This run uses the IHP SG13G2 PDK with a modified .lib file. The gates' delay, capacitance and power values were changed, so the results differ from those of the original IHP SG13G2. The other PDK files (.lef, .gds, wire RC) are unchanged.

$ cat config.mk
export PLATFORM = ihp-sg13g2
export DESIGN_NAME = restoring_divider
export DESIGN_NICKNAME = d
export VERILOG_FILES = /design/src/rtl/restoring_divider_pkg.sv /design/src/rtl/restoring_divider_sub_nbit.sv /design/src/rtl/restoring_divider.sv
export SDC_FILE = /design/constraint.sdc
export NUM_CORES = 1
export LEC_CHECK = 0
export BUFFER_PORTS_ARGS = -buffer_cell sg13g2_buf_4
export CELL_PAD_IN_SITES_DETAIL_PLACEMENT = 0
export CELL_PAD_IN_SITES_GLOBAL_PLACEMENT = 1
export CORE_MARGIN = 20
export CORE_UTILIZATION = 40
export DETAILED_ROUTE_END_ITERATION = 6
export LIB_FILES = /design/modified/sg13g2_stdcell_typ_1p20V_25C.lib
export MAX_ROUTING_LAYER = Metal4
export PLACE_DENSITY = 0.82
export SYNTH_ARGS = -nofsm -noshare
export SYNTH_HDL_FRONTEND = slang
export SYNTH_SLANG_ARGS = --single-unit
$ cat constraint.sdc
create_clock -name clk -period 2.9 [get_ports clk]
set_input_delay 0.58 -clock clk [delete_from_list [all_inputs] [get_ports clk]]
set_output_delay 0.58 -clock clk [all_outputs]
set_load 0.01 [all_outputs]
$ cat src/rtl/restoring_divider_pkg.sv
// Shared definitions for the restoring divider: FSM state encoding and the
// counter-width helper. Optional feature macro: DIV_ZERO_ERR_EN.
package restoring_divider_pkg;

  typedef enum logic [1:0] {
    IDLE = 2'd0,
    CALC = 2'd1,
    DONE = 2'd2
  } state_e;

  // Ceiling log2, never below 1 so a counter always has at least one bit.
  function automatic int clog2(input int n);
    int r;
    int v;
    r = 0;
    v = n - 1;
    while (v > 0) begin
      r++;
      v = v >>> 1;
    end
    return (r < 1) ? 1 : r;
  endfunction

endpackage

$ cat src/rtl/restoring_divider_sub_nbit.sv
// N-bit combinational subtractor: diff = a - b (mod 2^N), borrow set when a < b.
// Subtract counterpart of the combinational adder; used for the trial subtraction.
module sub_nbit #(
  parameter int N = 5
) (
  input  logic [N-1:0] a,
  input  logic [N-1:0] b,
  output logic [N-1:0] diff,
  output logic         borrow
);

  always_comb begin
    {borrow, diff} = {1'b0, a} - {1'b0, b};
  end

endmodule

$ cat src/rtl/restoring_divider.sv
// Sequential unsigned restoring divider, one quotient bit per clock, start/done handshake.
// Define DIV_ZERO_ERR_EN to add the dz_err flag reported alongside done.
module restoring_divider
  import restoring_divider_pkg::*;
#(
  parameter int WIDTH = 4
) (
  input  logic             clk,
  input  logic             rst,
  input  logic             start,
  input  logic [WIDTH-1:0] dividend,
  input  logic [WIDTH-1:0] divisor,
  output logic [WIDTH-1:0] quotient,
  output logic [WIDTH-1:0] remainder,
  output logic             busy,
  output logic             done
`ifdef DIV_ZERO_ERR_EN
  ,
  output logic             dz_err
`endif
);

  localparam int CNT_W = clog2(WIDTH);

  state_e             state_q, state_d;
  logic [CNT_W-1:0]   cnt_q, cnt_d;
  logic [WIDTH:0]     r_q, r_d;
  logic [WIDTH-1:0]   q_q, q_d;
  logic [WIDTH-1:0]   d_q, d_d;
  logic [WIDTH-1:0]   quot_q, quot_d;
  logic [WIDTH-1:0]   rem_q, rem_d;
`ifdef DIV_ZERO_ERR_EN
  logic               dz_q, dz_d;
`endif

  logic [WIDTH:0]     trial;
  logic [WIDTH:0]     t_diff;
  logic               t_borrow;
  logic [WIDTH:0]     r_step;
  logic [WIDTH-1:0]   q_step;
  logic               accept;

  // Shift the next dividend bit into the partial remainder, then try subtracting D.
  assign trial = {r_q[WIDTH-1:0], q_q[WIDTH-1]};

  sub_nbit #(.N(WIDTH + 1)) u_sub (
    .a      (trial),
    .b      ({1'b0, d_q}),
    .diff   (t_diff),
    .borrow (t_borrow)
  );

  assign r_step = t_borrow ? trial : t_diff;
  assign q_step = {q_q[WIDTH-2:0], ~t_borrow};

  always_comb begin
    // NOTE: every _d gets its hold value first, so no path through this block infers a latch.
    state_d = state_q;
    cnt_d   = cnt_q;
    r_d     = r_q;
    q_d     = q_q;
    d_d     = d_q;
    quot_d  = quot_q;
    rem_d   = rem_q;
    accept  = 1'b0;
`ifdef DIV_ZERO_ERR_EN
    dz_d    = dz_q;
`endif

    unique case (state_q)
      IDLE: accept = start;
      CALC: begin
        r_d = r_step;
        q_d = q_step;
        if (cnt_q == '0) begin
          state_d = DONE;
          quot_d  = q_step;
          rem_d   = r_step[WIDTH-1:0];
        end else begin
          cnt_d = cnt_q - 1'b1;
        end
      end
      DONE: begin
        state_d = IDLE;
        accept  = start;
      end
      default: state_d = IDLE;
    endcase

    // Start is only honoured in IDLE/DONE, so a pulse during CALC never restarts.
    if (accept) begin
      state_d = CALC;
      cnt_d   = CNT_W'(WIDTH - 1);
      r_d     = '0;
      q_d     = dividend;
      d_d     = divisor;
`ifdef DIV_ZERO_ERR_EN
      dz_d    = (divisor == '0);
`endif
    end
  end

  // NOTE: all state, including results and working registers, is reset so an abort mid-CALC
  // leaves no stale values; non-blocking assignments keep the update order-independent.
  always_ff @(posedge clk or posedge rst) begin
    if (rst) begin
      state_q <= IDLE;
      cnt_q   <= '0;
      r_q     <= '0;
      q_q     <= '0;
      d_q     <= '0;
      quot_q  <= '0;
      rem_q   <= '0;
`ifdef DIV_ZERO_ERR_EN
      dz_q    <= 1'b0;
`endif
    end else begin
      state_q <= state_d;
      cnt_q   <= cnt_d;
      r_q     <= r_d;
      q_q     <= q_d;
      d_q     <= d_d;
      quot_q  <= quot_d;
      rem_q   <= rem_d;
`ifdef DIV_ZERO_ERR_EN
      dz_q    <= dz_d;
`endif
    end
  end

  assign quotient  = quot_q;
  assign remainder = rem_q;
  assign busy      = (state_q == CALC);
  assign done      = (state_q == DONE);
`ifdef DIV_ZERO_ERR_EN
  assign dz_err    = (state_q == DONE) && dz_q;
`endif

endmodule
$ cat ihp-sg13g2_excerpts/config.mk
# From ihp-sg13g2/config.mk (excerpt)
# A value set with ?= is a default, which the design's own settings replace.
export DONT_USE_CELLS += \
sg13g2_lgcp_1 \
sg13g2_sighold \
sg13g2_slgcp_1 \
sg13g2_dfrbp_2
export IO_PLACER_V ?= Metal2
export IO_PLACER_H ?= Metal3
export MIN_ROUTING_LAYER    ?= Metal2
export MAX_ROUTING_LAYER    ?= Metal5
$ cat ihp-sg13g2_excerpts/tech.lef
# From ihp-sg13g2/lef/sg13g2_tech.lef (excerpt)
LAYER Metal2
  TYPE ROUTING ;
  DIRECTION VERTICAL ;
  PITCH 0.48 ;
  WIDTH 0.20 ;
END Metal2
LAYER Metal3
  TYPE ROUTING ;
  DIRECTION HORIZONTAL ;
  PITCH 0.42 ;
  WIDTH 0.20 ;
END Metal3
LAYER Metal4
  TYPE ROUTING ;
  DIRECTION VERTICAL ;
  PITCH 0.48 ;
  WIDTH 0.20 ;
END Metal4
LAYER Metal5
  TYPE ROUTING ;
  DIRECTION HORIZONTAL ;
  PITCH 0.42 ;
  WIDTH 0.20 ;
END Metal5
# From ihp-sg13g2/lef/sg13g2_stdcell.lef (excerpt)
SITE CoreSite
  CLASS CORE ;
  SIZE 0.48 BY 3.78 ;
END CoreSite
$ cat ihp-sg13g2_excerpts/setRC.tcl
# From ihp-sg13g2/setRC.tcl (excerpt)
# kohm/um and pF/um, for estimates until the routed wires are extracted.
set_layer_rc -layer Metal2 -resistance 2.53519E-03 -capacitance 1.69121E-04
set_layer_rc -layer Metal3 -resistance 1.54329E-03 -capacitance 1.82832E-04
set_layer_rc -layer Metal4 -resistance 6.31424E-04 -capacitance 1.66454E-04
set_layer_rc -layer Metal5 -resistance 6.84051E-04 -capacitance 8.57431E-05
set_wire_rc -signal -resistance 2.07259E-03 -capacitance 1.73072E-04
set_wire_rc -clock -resistance 2.48603E-03 -capacitance 1.44812E-04
$ cat ihp-sg13g2_excerpts/modified/cells.lib
/* modified .lib (not the original values) */
/* An excerpt, not the whole library; the values are the modified ones that the flow read. Cells:
   for some kinds of gate, the type with the most instances after synthesis of the first run. Some
   cells of the worst setup path after layout of the first run are included. Some of that path's
   arcs have their delay table, with only the index points near the path's slews and loads. Of an
   arc's conditions, only those that set its delay on the path are kept. Further tables are
   examples, with their first few index points only. Everything else is left out. */
/* /design/modified/sg13g2_stdcell_typ_1p20V_25C.lib (modified) */
library (sg13g2_stdcell_typ_1p20V_25C) {
  delay_model : table_lookup;
  capacitive_load_unit (1,pf);
  leakage_power_unit : "1pW";
  time_unit : "1ns";
  voltage_unit : "1V";
  nom_voltage : 1.2;
  power_lut_template (POWER_7x7ds1) {
    variable_1 : input_transition_time;
    variable_2 : total_output_net_capacitance;
  }
  lu_table_template (TIMING_DELAY_7x7ds1) {
    variable_1 : input_net_transition;
    variable_2 : total_output_net_capacitance;
  }
  power_lut_template (passive_POWER_7x1ds1) {
    variable_1 : input_transition_time;
  }
  cell (sg13g2_a221oi_1) {
    area : 14.5152;
    cell_leakage_power : 77.3494;
    pin (Y) {
      direction : "output";
      function : "!((A1*A2)+(B1*B2)+C1)";
      max_capacitance : 0.3;
      timing () {
        related_pin : "A2";
        timing_sense : negative_unate;
        timing_type : combinational;
        when : "(A1 * B1 * !B2 * !C1)";
        cell_rise (TIMING_DELAY_7x7ds1) {
          index_1 ("0.0966, 0.174");
          index_2 ("0.001, 0.0234");
          values ( \
            "0.141444, 0.332313", \
            "0.160977, 0.354561" \
          );
        }
      }
    }
    pin (A1) {
      direction : "input";
      capacitance : 0.00403451;
      rise_capacitance : 0.0040001;
      fall_capacitance : 0.00406892;
    }
    pin (A2) {
      direction : "input";
      capacitance : 0.00408336;
      rise_capacitance : 0.00414903;
      fall_capacitance : 0.0040177;
    }
    pin (B1) {
      direction : "input";
      capacitance : 0.00397736;
      rise_capacitance : 0.00396605;
      fall_capacitance : 0.00398868;
    }
    pin (B2) {
      direction : "input";
      capacitance : 0.004108;
      rise_capacitance : 0.00419594;
      fall_capacitance : 0.00402008;
    }
    pin (C1) {
      direction : "input";
      capacitance : 0.00388402;
      rise_capacitance : 0.00398938;
      fall_capacitance : 0.00377866;
    }
  }
  cell (sg13g2_and2_1) {
    area : 9.072;
    cell_leakage_power : 103.208;
    pin (X) {
      direction : "output";
      function : "(A*B)";
      max_capacitance : 0.3;
      timing () {
        related_pin : "A";
        timing_sense : positive_unate;
        timing_type : combinational;
        cell_rise (TIMING_DELAY_7x7ds1) {
          index_1 ("0.0186, 0.0966");
          index_2 ("0.001, 0.0234, 0.039");
          values ( \
            "0.053038, 0.108066, 0.143028", \
            "0.0787898, 0.134596, 0.169498" \
          );
        }
      }
    }
    pin (A) {
      direction : "input";
      capacitance : 0.00358501;
      rise_capacitance : 0.00358756;
      fall_capacitance : 0.00358244;
    }
    pin (B) {
      direction : "input";
      capacitance : 0.00357593;
      rise_capacitance : 0.00365119;
      fall_capacitance : 0.00350066;
    }
  }
  cell (sg13g2_buf_1) {
    area : 7.2576;
    cell_leakage_power : 45.23;
    pin (X) {
      direction : "output";
      function : "A";
      max_capacitance : 0.3;
    }
    pin (A) {
      direction : "input";
      capacitance : 0.00264817;
      rise_capacitance : 0.00268249;
      fall_capacitance : 0.00261384;
    }
  }
  cell (sg13g2_buf_4) {
    area : 14.5152;
    pin (X) {
      direction : "output";
      function : "A";
      max_capacitance : 1.2;
      timing () {
        related_pin : "A";
        timing_sense : positive_unate;
        timing_type : combinational;
        cell_rise (TIMING_DELAY_7x7ds1) {
          index_1 ("0.0186, 0.0966, 0.174");
          index_2 ("0.001, 0.0936");
          values ( \
            "0.0467694, 0.0966715", \
            "0.0742909, 0.124974", \
            "0.0937655, 0.14608" \
          );
        }
      }
    }
    pin (A) {
      direction : "input";
      capacitance : 0.00433152;
      rise_capacitance : 0.00451526;
      fall_capacitance : 0.00414778;
    }
  }
  cell (sg13g2_dfrbpq_1) {
    area : 48.9888;
    cell_leakage_power : 296.099;
    pin (Q) {
      direction : "output";
      function : "IQ";
      max_capacitance : 0.3;
      timing () {
        related_pin : "CLK";
        timing_sense : non_unate;
        timing_type : rising_edge;
        cell_rise (TIMING_DELAY_7x7ds1) {
          index_1 ("0.0186, 0.0966, 0.174");
          index_2 ("0.001, 0.0234");
          values ( \
            "0.107855, 0.152874", \
            "0.133779, 0.179194", \
            "0.151491, 0.196822" \
          );
        }
      }
    }
    pin (CLK) {
      direction : "input";
      capacitance : 0.00357289;
      rise_capacitance : 0.00383046;
      fall_capacitance : 0.00327238;
      internal_power () {
        rise_power (passive_POWER_7x1ds1) {
          index_1 ("0.0186, 0.0966");
          values ( \
            "0.0082851, 0.00799537" \
          );
        }
      }
    }
    pin (D) {
      direction : "input";
      capacitance : 0.00183131;
      rise_capacitance : 0.00181829;
      fall_capacitance : 0.00184434;
    }
    pin (RESET_B) {
      direction : "input";
      capacitance : 0.00656179;
      rise_capacitance : 0.0065746;
      fall_capacitance : 0.00655111;
    }
    ff (IQ,IQN) {
      clear : "RESET_B'";
      clocked_on : "CLK";
      next_state : "D";
    }
  }
  cell (sg13g2_inv_1) {
    area : 5.4432;
    cell_leakage_power : 40.322;
    pin (Y) {
      direction : "output";
      function : "!(A)";
      max_capacitance : 0.3;
      timing () {
        related_pin : "A";
        timing_sense : negative_unate;
        timing_type : combinational;
        cell_rise (TIMING_DELAY_7x7ds1) {
          index_1 ("0.0186, 0.0966, 0.174");
          index_2 ("0.001, 0.0234");
          values ( \
            "0.0168631, 0.0696155", \
            "0.0326634, 0.104451", \
            "0.0405566, 0.132045" \
          );
        }
      }
    }
    pin (A) {
      direction : "input";
      capacitance : 0.00435852;
      rise_capacitance : 0.00443718;
      fall_capacitance : 0.00427988;
    }
  }
  cell (sg13g2_mux2_1) {
    area : 18.144;
    cell_leakage_power : 98.5356;
    pin (X) {
      direction : "output";
      function : "(!S*A0)+(S*A1)";
      max_capacitance : 0.3;
      timing () {
        related_pin : "A0";
        timing_sense : positive_unate;
        timing_type : combinational;
        cell_rise (TIMING_DELAY_7x7ds1) {
          index_1 ("0.0186, 0.0966");
          index_2 ("0.001, 0.0234");
          values ( \
            "0.0567666, 0.107509", \
            "0.0822841, 0.133266" \
          );
        }
      }
      internal_power () {
        related_pin : "S";
        rise_power (POWER_7x7ds1) {
          index_1 ("0.0186, 0.0966, 0.174");
          index_2 ("0.001, 0.0234, 0.039");
          values ( \
            "0.00726142, 0.0075659, 0.0075879", \
            "0.00718834, 0.00747738, 0.0075241", \
            "0.00716338, 0.00739578, 0.00744506" \
          );
        }
      }
    }
    pin (A0) {
      direction : "input";
      capacitance : 0.00411521;
      rise_capacitance : 0.00417805;
      fall_capacitance : 0.00405236;
    }
    pin (A1) {
      direction : "input";
      capacitance : 0.00426922;
      rise_capacitance : 0.00433181;
      fall_capacitance : 0.00420663;
    }
    pin (S) {
      direction : "input";
      capacitance : 0.00747446;
      rise_capacitance : 0.00754295;
      fall_capacitance : 0.00740596;
    }
  }
  cell (sg13g2_nand2_1) {
    area : 7.2576;
    cell_leakage_power : 55.247;
    pin (Y) {
      direction : "output";
      function : "!(A*B)";
      max_capacitance : 0.3;
      internal_power () {
        related_pin : "B";
        rise_power (POWER_7x7ds1) {
          index_1 ("0.0186, 0.0966");
          index_2 ("0.001, 0.0234, 0.039");
          values ( \
            "0.00126598, 0.00136173, 0.00134571", \
            "0.00116697, 0.00127338, 0.00127676" \
          );
        }
      }
    }
    pin (A) {
      direction : "input";
      capacitance : 0.00294365;
      rise_capacitance : 0.00298619;
      fall_capacitance : 0.0029011;
    }
    pin (B) {
      direction : "input";
      capacitance : 0.00303768;
      rise_capacitance : 0.00315795;
      fall_capacitance : 0.0029174;
    }
  }
  cell (sg13g2_nand3_1) {
    area : 9.072;
    pin (Y) {
      direction : "output";
      function : "!(A*B*C)";
      max_capacitance : 0.3;
      timing () {
        related_pin : "C";
        timing_sense : negative_unate;
        timing_type : combinational;
        cell_fall (TIMING_DELAY_7x7ds1) {
          index_1 ("0.0966, 0.174, 0.3294");
          index_2 ("0.001, 0.0234, 0.039");
          values ( \
            "0.0538804, 0.145446, 0.206174", \
            "0.0649279, 0.162619, 0.224147", \
            "0.0801118, 0.192029, 0.257102" \
          );
        }
      }
    }
    pin (A) {
      direction : "input";
      capacitance : 0.00293737;
      rise_capacitance : 0.00297405;
      fall_capacitance : 0.00290068;
    }
    pin (B) {
      direction : "input";
      capacitance : 0.00306968;
      rise_capacitance : 0.00317721;
      fall_capacitance : 0.00296215;
    }
    pin (C) {
      direction : "input";
      capacitance : 0.00303875;
      rise_capacitance : 0.00316226;
      fall_capacitance : 0.00291525;
    }
  }
  cell (sg13g2_nor2_1) {
    area : 7.2576;
    cell_leakage_power : 49.7541;
    pin (Y) {
      direction : "output";
      function : "!(A+B)";
      max_capacitance : 0.3;
      timing () {
        related_pin : "A";
        timing_sense : negative_unate;
        timing_type : combinational;
        cell_fall (TIMING_DELAY_7x7ds1) {
          index_1 ("0.174, 0.3294");
          index_2 ("0.0234, 0.039, 0.0648");
          values ( \
            "0.136435, 0.173764, 0.227954", \
            "0.182363, 0.229898, 0.295648" \
          );
        }
      }
    }
    pin (A) {
      direction : "input";
      capacitance : 0.00459143;
      rise_capacitance : 0.00454839;
      fall_capacitance : 0.00463446;
    }
    pin (B) {
      direction : "input";
      capacitance : 0.00440778;
      rise_capacitance : 0.00451908;
      fall_capacitance : 0.00429646;
    }
  }
  cell (sg13g2_nor2b_1) {
    area : 9.072;
    pin (Y) {
      direction : "output";
      function : "!(A+!B_N)";
      max_capacitance : 0.3;
      timing () {
        related_pin : "B_N";
        timing_sense : positive_unate;
        timing_type : combinational;
        cell_rise (TIMING_DELAY_7x7ds1) {
          index_1 ("0.0186, 0.0966");
          index_2 ("0.0234, 0.039, 0.0648, 0.108");
          values ( \
            "0.174751, 0.251975, 0.379571, 0.593344", \
            "0.203807, 0.281268, 0.408994, 0.622742" \
          );
        }
      }
    }
    pin (A) {
      direction : "input";
      capacitance : 0.00441445;
      rise_capacitance : 0.00452604;
      fall_capacitance : 0.00430287;
    }
    pin (B_N) {
      direction : "input";
      capacitance : 0.00342155;
      rise_capacitance : 0.00346716;
      fall_capacitance : 0.00337597;
    }
  }
  cell (sg13g2_o21ai_1) {
    area : 9.072;
    cell_leakage_power : 63.32;
    pin (Y) {
      direction : "output";
      function : "!((A1+A2)*B1)";
      max_capacitance : 0.3;
      timing () {
        related_pin : "A1";
        timing_sense : negative_unate;
        timing_type : combinational;
        cell_rise (TIMING_DELAY_7x7ds1) {
          index_1 ("0.0186, 0.0966, 0.174");
          index_2 ("0.001, 0.0234, 0.039");
          values ( \
            "0.0394365, 0.13194, 0.195281", \
            "0.0562555, 0.151059, 0.214566", \
            "0.0671916, 0.167421, 0.231161" \
          );
        }
      }
    }
    pin (A1) {
      direction : "input";
      capacitance : 0.00340527;
      rise_capacitance : 0.00349882;
      fall_capacitance : 0.00331171;
    }
    pin (A2) {
      direction : "input";
      capacitance : 0.00337401;
      rise_capacitance : 0.00356282;
      fall_capacitance : 0.0031852;
    }
    pin (B1) {
      direction : "input";
      capacitance : 0.00324173;
      rise_capacitance : 0.00333262;
      fall_capacitance : 0.00315084;
    }
  }
  cell (sg13g2_or4_1) {
    area : 14.5152;
    cell_leakage_power : 63.2956;
    pin (X) {
      direction : "output";
      function : "(A+B+C+D)";
      max_capacitance : 0.3;
      timing () {
        related_pin : "A";
        timing_sense : positive_unate;
        timing_type : combinational;
        cell_rise (TIMING_DELAY_7x7ds1) {
          index_1 ("0.0186, 0.0966");
          index_2 ("0.001, 0.0234");
          values ( \
            "0.044583, 0.0905461", \
            "0.0730158, 0.118878" \
          );
        }
      }
    }
    pin (A) {
      direction : "input";
      capacitance : 0.00292427;
      rise_capacitance : 0.00293915;
      fall_capacitance : 0.00290939;
    }
    pin (B) {
      direction : "input";
      capacitance : 0.00282178;
      rise_capacitance : 0.00286144;
      fall_capacitance : 0.00278213;
    }
    pin (C) {
      direction : "input";
      capacitance : 0.00278476;
      rise_capacitance : 0.00284237;
      fall_capacitance : 0.00272716;
    }
    pin (D) {
      direction : "input";
      capacitance : 0.00269199;
      rise_capacitance : 0.00280982;
      fall_capacitance : 0.00257415;
    }
  }
  cell (sg13g2_xnor2_1) {
    area : 14.5152;
    cell_leakage_power : 130.494;
    pin (Y) {
      direction : "output";
      function : "!(A^B)";
      max_capacitance : 0.3;
      timing () {
        related_pin : "A";
        timing_sense : non_unate;
        timing_type : combinational;
        cell_rise (TIMING_DELAY_7x7ds1) {
          index_1 ("0.0186, 0.0966, 0.174");
          index_2 ("0.001, 0.0234, 0.039");
          values ( \
            "0.041341, 0.141675, 0.210024", \
            "0.0622727, 0.166123, 0.234748", \
            "0.0752759, 0.187239, 0.256457" \
          );
        }
      }
    }
    pin (A) {
      direction : "input";
      capacitance : 0.00725211;
      rise_capacitance : 0.00729492;
      fall_capacitance : 0.00720929;
    }
    pin (B) {
      direction : "input";
      capacitance : 0.00656392;
      rise_capacitance : 0.0065914;
      fall_capacitance : 0.00653644;
    }
  }
}
# results with the modified .lib
[Word level (Yosys, flattened, before mapping)]
Cells that the tools add are included.
Operators by class
  eq/ne operators: 5
  muxes and demuxes: 12
  add/sub/neg operators: 2
  bitwise logic cells: 1
  reduce and logical (&&, ||, !) cells: 7
Operators by type and width (count)
  two-way mux 4 bit: 5
  two-way mux 2 bit: 5
  AND reduction 2 bit: 3
  subtractor 5 x 4 -> 6 bit: 1
  zero test 2 bit: 2
  != test 2 bit (second input constant): 2
  case mux 2 bit (2 select lines): 1
  != test 3 x 1 -> 1 bit (second input constant): 1
  == test 2 x 1 -> 1 bit (second input constant): 1
  == test 2 bit (second input constant): 1
  nonzero test 2 bit: 1
  OR reduction 2 bit: 1
  subtractor 2 x 1 -> 2 bit (second input constant): 1
  two-way mux 1 bit: 1
  inverter 1 bit: 1
Word-level totals
  bits of input ports: 11
  output and inout port bits: 10
  register bits after elaboration: 24

[Logic depth before layout (Yosys ltp)]
Gate-level depths: netlist of the first run.
  depth after elaboration: 5
  depth in mapped cells: 7
  mapped depth without buffers: 6

[By module]
Synthesis of the first run repeated with hierarchy kept, for this count alone.
Second synthesis, totals
  cell total of the unflattened synthesis: 109
  area, all modules: 2148.1 um^2
By module, submodules not included
  restoring_divider: instances 1, area each 1876.0 um^2, cells an instance 87, seq. area each 1175.7 um^2
  sub_nbit: instances 1, area each 272.2 um^2, cells an instance 22, seq. area each 0.0 um^2

[Worst setup path before layout of the first run]
No wires, ideal clock.
  kind: input -> register
  from: in start
  to: reg q_q[0]
  data arrival time: 1020 ps
  stages: 4
  setup slack: 1798 ps
  cells stage by stage: nor2b_1 -> buf_1 -> mux2_1 -> mux2_1
Between the ends
  cells in the longest elaborated chain, start to end: 2
  elaborated cells between the ends (all ways): 3
  classes of those cells: mux: 2; reduce/logical: 1
Ends and longest elaborated chain
  start: declaration: RTL line restoring_divider.sv:10  | input logic start,
  two-way mux 1 bit (*): RTL line restoring_divider.sv:70  | unique case (state_q)
  two-way mux 4 bit or nonzero test 2 bit (tied branches)
  end signal: assignment: RTL line restoring_divider.sv:121  | q_q <= q_d;
  end: declaration: RTL line restoring_divider.sv:28  | logic [WIDTH-1:0] q_q, q_d;
Mark *: on every way between the ends. The rest lies on a longest branch, timed or not.
A chain may end at the register's enable or synchronous reset.

[Worst setup path in the final report of the first run]
  from: in start
  to: reg r_q[1]
Between the ends
  cells in the longest elaborated chain, start to end: 2
  elaborated cells between the ends (all ways): 3
  classes of those cells: mux: 2; reduce/logical: 1
Ends and longest elaborated chain
  two-way mux 1 bit (*): RTL line restoring_divider.sv:70
  two-way mux 4 bit or nonzero test 2 bit (tied branches)
  end signal: assignment: RTL line restoring_divider.sv:120  | r_q <= r_d;
  end: declaration: RTL line restoring_divider.sv:27  | logic [WIDTH:0] r_q, r_d;
Marks and branches as above.

[Use of the excerpt's cells after synthesis of the first run]
Instances and area
  dfrbpq_1: count 24, area of all instances 1175.7 um^2
  nand2_1: count 20, area of all instances 145.2 um^2
  o21ai_1: count 15, area of all instances 136.1 um^2
  nor2_1: count 15, area of all instances 108.9 um^2
  inv_1: count 10, area of all instances 54.4 um^2
  mux2_1: count 8, area of all instances 145.2 um^2
  nor2b_1: count 8, area of all instances 72.6 um^2
  a221oi_1: count 7, area of all instances 101.6 um^2
  nand3_1: count 5, area of all instances 45.4 um^2
  buf_1: count 5, area of all instances 36.3 um^2
  and2_1: count 4, area of all instances 36.3 um^2
  or4_1: count 2, area of all instances 29.0 um^2
  buf_4: count 1, area of all instances 14.5 um^2
  xnor2_1: count 1, area of all instances 14.5 um^2
  types not in the excerpt (15): count 30, area of all instances 344.5 um^2
  total: count 155, area of all instances 2460.1 um^2

[Cell delays on the worst setup path of the routed design of the first run]
Extracted parasitics: loads include the wires, and delays are computed at the effective capacitance, not at the whole load.
Launch
  kind: input -> register
  input arrival: 0.5800 ns
Arcs
  buf_4: arc A->X, edges rise->rise, input wire delay 0.0000 ns, input transition 0.0001 ns, load 0.0085 pF, arc delay 0.0442 ns, output arrival 0.6243 ns
  nor2b_1: arc B_N->Y, edges rise->rise, input wire delay 0.0001 ns, input transition 0.0166 ns, load 0.0394 pF, arc delay 0.2531 ns, output arrival 0.8775 ns
  nor2_1: arc A->Y, edges rise->fall, input wire delay 0.0006 ns, input transition 0.2867 ns, load 0.0367 pF, arc delay 0.2075 ns, output arrival 1.0856 ns
  a221oi_1: arc A2->Y, edges fall->rise, input wire delay 0.0008 ns, input transition 0.1510 ns, load 0.0049 pF, arc delay 0.1885 ns, output arrival 1.2749 ns
  nand3_1: arc C->Y, edges rise->fall, input wire delay 0.0000 ns, input transition 0.1254 ns, load 0.0052 pF, arc delay 0.0756 ns, output arrival 1.3505 ns
At the end point
  data arrival time: 1.3506 ns
  data required time: 2.9478 ns
  setup slack: 1.5972 ns

# results with the modified .lib
==> results of run 1 <==
## per-layer routing
layer	global-route usage (%)	vias to the layer above	routed length (um)
Metal1	-	628	-
Metal2	12.0	538	2410
Metal3	7.47	28	2110
Metal4	0	0	95
Metal5	-	-	0
## registers in the layout, summed over array words and instances (netlist names)
signal	flops
cnt_q	2
d_q	4
q_q	4
quotient	4
r_q	4
remainder	4
state_q	2
## cells in the mapped netlist, types with 2 or more instances
master / n / area share (%)
nor2b_1: 8 / 3.0
nand2_1: 20 / 5.9
a22oi_1: 6 / 2.6
nand3b_1: 4 / 2.1
or4_1: 2 / 1.2
nand2b_1: 2 / 0.74
dfrbpq_1: 24 / 48
a221oi_1: 7 / 4.1
nor4_1: 2 / 0.89
o21ai_1: 15 / 5.5
a21oi_1: 3 / 1.1
inv_1: 10 / 2.2
and3_1: 3 / 1.5
nor2_1: 15 / 4.4
buf_1: 5 / 1.5
and2_1: 4 / 1.5
nor3_1: 2 / 0.74
nand3_1: 5 / 1.8
mux2_1: 8 / 5.9
## path summary, 6_finish.rpt
kind | to | cells after the start | slack (ns)
hold reg to reg | q_q[1] | 2 | 0.20
hold / removal | q_q[1] | 2 | 0.20
setup / recovery | r_q[1] | 5 | 1.60
min in group asynchronous | remainder[3] | 2 | 0.64
setup reg to reg | remainder[0] | 8 | 1.72
max in group asynchronous | q_q[0] | 4 | 1.87
## power by group
group	internal, mW	switching (mW)
combinational	0.204	0.391
clock	0.0392	0.0841
sequential	0.510	0.108
## logic make-up (layout without fill, tap and decap cells)
family	after synthesis	count (layout)	synth area share, %
flops	24	24	47.8
xor+xnor	1	1	0.590
mux	9	9	6.71
buf+inv	16	47	4.28
compound gates	31	31	13.4
simple gates	74	74	27.2
## metrics by stage
step           cells  instance area, um2  hold WS, ns  setup WS, ns
2_1_floorplan    155                2460        0.188          1.76
3_3_place_gp     181                2790        0.198          1.51
3_5_place_dp     181                2790        0.199          1.45
4_1_cts          186                2860        0.205          1.60
5_1_grt          186                2860        0.213          1.57
6_report         186                2860        0.203          1.60
## layout make-up
class                      instances  area, um2  share of cell area, %
inverter                          10       54.4                   1.90
timing repair buffer              32        377                   13.2
sequential                        24       1180                   41.1
clock buffer                       5       72.6                   2.54
multi-input combinational        115       1180                   41.2
## worst max-delay path, stage by stage
cell and delay (ns):
buf_4 0.04, nor2b_1 0.25, nor2_1 0.21, a221oi_1 0.19, nand3_1 0.08
## placed cells by master (no fill, tap or decap), types with 2 or more instances in the layout
cell	n
buf_4	25
dfrbpq_1	24
nand2_1	20
nor2_1	15
o21ai_1	15
buf_1	12
inv_1	10
nor2b_1	8
mux2_1	8
a221oi_1	7
a22oi_1	6
nand3_1	5
nand3b_1	4
and2_1	4
a21oi_1	3
and3_1	3
nand2b_1	2
nor3_1	2
nor4_1	2
or4_1	2
==> impl_metrics.tcl, run 1 <==
set metrics [dict create \
    yosysUniqueCellTypes 29 \
    drc_errors 0 \
    crit_start "start" \
    r2r_start "state_q[0]" \
    worstMarginPinSlew_ns 0.315 \
    drv_slew 0 \
    placement_rows 20 \
    antenna_found_initial 0 \
    pin_count 21 \
    setup_viol 0 \
    rsz0062_at_grt "false" \
    grt_usage_pct 6.60 \
    die-area_um2 14000 \
    synthFlopType "dfrbpq_1" \
    drv_cap 0 \
    crit_type "input port to register" \
    drtIter0Drc 69 \
    drt-total-wl_um 4620 \
    post_cts_resized 0 \
    io_buffers 20 \
    syn2layout_area_growth_pct 16.2 \
    hold_buffers 0 \
    cp-end-kind "register" \
    p_per_area_nw_per_um2 467 \
    vias_per_cell 6.42 \
    ys_warn_count 1 \
    cts_setup_buffers 0 \
    utilization_pct 48.3 \
    finalHoldViolations 0 \
    status "finished, final reports clean" \
    grt_pass1_vias 1171 \
    synth_seq_cells 24 \
    required_ns 2.95 \
    ant_nets 0 \
    nFillCells 360 \
    wl_per_cell_um 24.8 \
    taps 0 \
    cp_max_fo 7 \
    clk_pin_slew_ns 0.04 \
    clockBufferDepth 2 \
    arrival_ns 1.35 \
    root_buffer "buf_4" \
    finalCritPeriodShare_pct 44.9 \
    gp_congestion 0.603 \
    finalPower_mw 1.34 \
    start_util_pct 41.6 \
    fp.dieW_um 118 \
    numCtsBuffers 5 \
    grt_max_degree 9 \
    slew_headroom_pct 87.4 \
    coreArea_um2 5910 \
    drv_fanout 0 \
    post-route-min-period_ns 1.30 \
    layout.nets 199 \
    synthCells 155 \
    seq_area_frac_synth_pct 47.8 \
    htree_levels 2 \
    vias 1194 \
    cts_sinks 24 \
    die_h_um 118 \
    grt_pass1_wl_um 7440 \
    hp-start "q_q[1]" \
    vdd.ir_drop.worst_mv 3.29 \
    syn_area_um2 2460 \
    avgSynthCellArea_um2 15.9 \
    antenna_cells 0 \
    fmax_mhz 768 \
    p_leak_nw 122 \
    dp_hpwl_um 3640 \
    start_kind "input port" \
    clock_skew_ns 0.00485 \
    fin_tns_setup_ns 0 \
    min_path_type "register to register" \
    cts_tree "done" \
    syn_nets 166 \
    first_pass_iters 4 \
    grt-ovfl-total 0 \
    drive_above_1_share_pct 15.6 \
    insertion_delay_ns 0.13 \
]
Power figures use the tool's default switching activity.
==> inputs of run 2 (changes only) <==
--- a/config.mk
+++ b/config.mk
@@ -13,7 +13,7 @@
 export DETAILED_ROUTE_END_ITERATION = 6
 export LIB_FILES = /design/modified/sg13g2_stdcell_typ_1p20V_25C.lib
 export MAX_ROUTING_LAYER = Metal4
-export PLACE_DENSITY = 0.82
+export PLACE_DENSITY = 0.85
 export SYNTH_ARGS = -nofsm -noshare
 export SYNTH_HDL_FRONTEND = slang
 export SYNTH_SLANG_ARGS = --single-unit
==> constraint.sdc (replaced) <==
create_clock -name clk -period 1.1 [get_ports clk]
set_input_delay 0.22 -clock clk [delete_from_list [all_inputs] [get_ports clk]]
set_output_delay 0.22 -clock clk [all_outputs]
set_load 0.01 [all_outputs]
# results with the modified .lib
==> impl_metrics.tcl, run 2 (synthesis gave the netlist of run 1 again) <==
set metrics [dict create \
    status "finished, final reports clean" \
    finalHoldViolations 0 \
    antenna_cells 0 \
    cts_tree "done" \
    wl_metal4_um 76 \
    htree_levels 2 \
    wl_metal2_um 2350 \
    cp_max_fo 7 \
    cp-end-kind "output port" \
    coreArea_um2 5910 \
    vias 1197 \
    finalInstanceArea_um2 2900 \
    p_per_area_nw_per_um2 1230 \
    nFillCells 343 \
    clockBufferDepth 2 \
    die_h_um 118 \
    fin_tns_setup_ns 0 \
    p_leak_nw 122 \
    clk_pin_slew_ns 0.03 \
    grt-ovfl-total 0 \
    gp_congestion 0.603 \
    dp_slack_ns 0.225 \
    grt_max_degree 9 \
    syn2layout_area_growth_pct 17.7 \
    ant_nets 0 \
    fin_ws_ns 0.222 \
    pin_count 21 \
    slew_headroom_pct 89.7 \
    max_stage_delay_ns 0.15 \
    numCtsBuffers 5 \
    hold_buffers 0 \
    vias_per_cell 6.27 \
    drv_fanout 0 \
    utilization_pct 49.0 \
    io_buffers 20 \
    insertion_delay_ns 0.13 \
    layout.nets 204 \
    dr_wl_metal3_um 2250 \
    vdd.ir_drop.worst_mv 16.2 \
    dp_hpwl_um 3690 \
    crit_chain "nand2b_1 -> buf_1 -> inv_1 -> buf_4" \
    antenna_found_initial 0 \
    fp.dieW_um 118 \
    grt_usage_pct 6.74 \
    drtIter0Drc 92 \
    finalCritPeriodShare_pct 79.8 \
    first_pass_iters 4 \
    die-area_um2 14000 \
    post_cts_resized 0 \
    min_path_type "input port to register" \
    grt_pass1_wl_um 7490 \
    crit_type "register to output port" \
    post-route-min-period_ns 0.878 \
    postPlaceCellArea_um2 2820 \
    highest_layer "Metal4" \
    crit_family "buffers and inverters" \
    setup_viol 0 \
    final_cell_mix "buf_4 (25), dfrbpq_1 (24), nand2_1 (20), buf_1 (17)" \
    start_kind "register" \
    cts_setup_buffers 0 \
    drt-total-wl_um 4680 \
    taps 0 \
    wl_per_cell_um 24.5 \
    root_buffer "buf_4" \
    arrival_ns 0.66 \
    final_common_cell "buf_4" \
    grt_pass1_vias 1234 \
    drive_above_1_share_pct 15.2 \
    fmax_mhz 1140 \
    rsz0062_at_grt "false" \
    worstMarginPinSlew_ns 0.259 \
    drv_cap 0 \
    start_util_pct 41.6 \
    required_ns 0.88 \
    crit_slowest_cell "dfrbpq_1" \
    drv_slew 0 \
    placement_rows 20 \
    crit_buf_inv 3 \
    clock_skew_ns 0.00468 \
    finalPower_mw 3.55 \
    drc_errors 0 \
    cts_sinks 24 \
]
## run 2: cell count changes in the layout (fill, tap and decap cells not counted)
cell,delta
buf_1,+5
## run 2: worst paths after layout
check | cells past startpoint | end | slack [ns] | startpoint
max reg2reg | 6 | r_q[2] | 0.23 | d_q[0]
max in group asynchronous | 3 | quotient[1] | 0.54 | rst
max | 4 | busy | 0.22 | state_q[0]
min reg2reg | 2 | q_q[2] | 0.21 | q_q[2]
min | 3 | d_q[2] | 0.20 | divisor[2]
min in group asynchronous | 2 | remainder[0] | 0.34 | rst
## run 2: worst reg2reg max path: stages, from the launching register on
cell and delay [ns]:
dfrbpq_1 0.16, nor2b_2 0.17, buf_1 0.10, or2_2 0.07, a21oi_1 0.07, or2_1 0.09
a221oi_1 0.13
## run 2: layout make-up
cell class / instances / area (um2) / share of cell area (%)
Multi-Input combinational cell: 115 / 1180 / 40.7
Sequential cell: 24 / 1180 / 40.6
Timing Repair Buffer: 37 / 414 / 14.3
Clock buffer: 5 / 72.6 / 2.51
Inverter: 10 / 54.4 / 1.88
## run 2: stage by stage
stage | cells | hold slack, ns
2_1_floorplan | 155 | 0.188
3_3_place_gp | 186 | 0.197
3_5_place_dp | 186 | 0.201
4_1_cts | 191 | 0.193
5_1_grt | 191 | 0.191
6_report | 191 | 0.197
## run 2: power breakdown
part	internal (mW)	switching (mW)
logic	0.555	1.04
clock network	0.103	0.217
registers	1.35	0.289
## run 2: per-layer routing
| metal | global-route usage, % | up-vias |
|---|---|---|
| Metal5 | - | - |
| Metal4 | 0 | 0 |
| Metal3 | 8.27 | 14 |
| Metal2 | 11.4 | 545 |
| Metal1 | - | 638 |
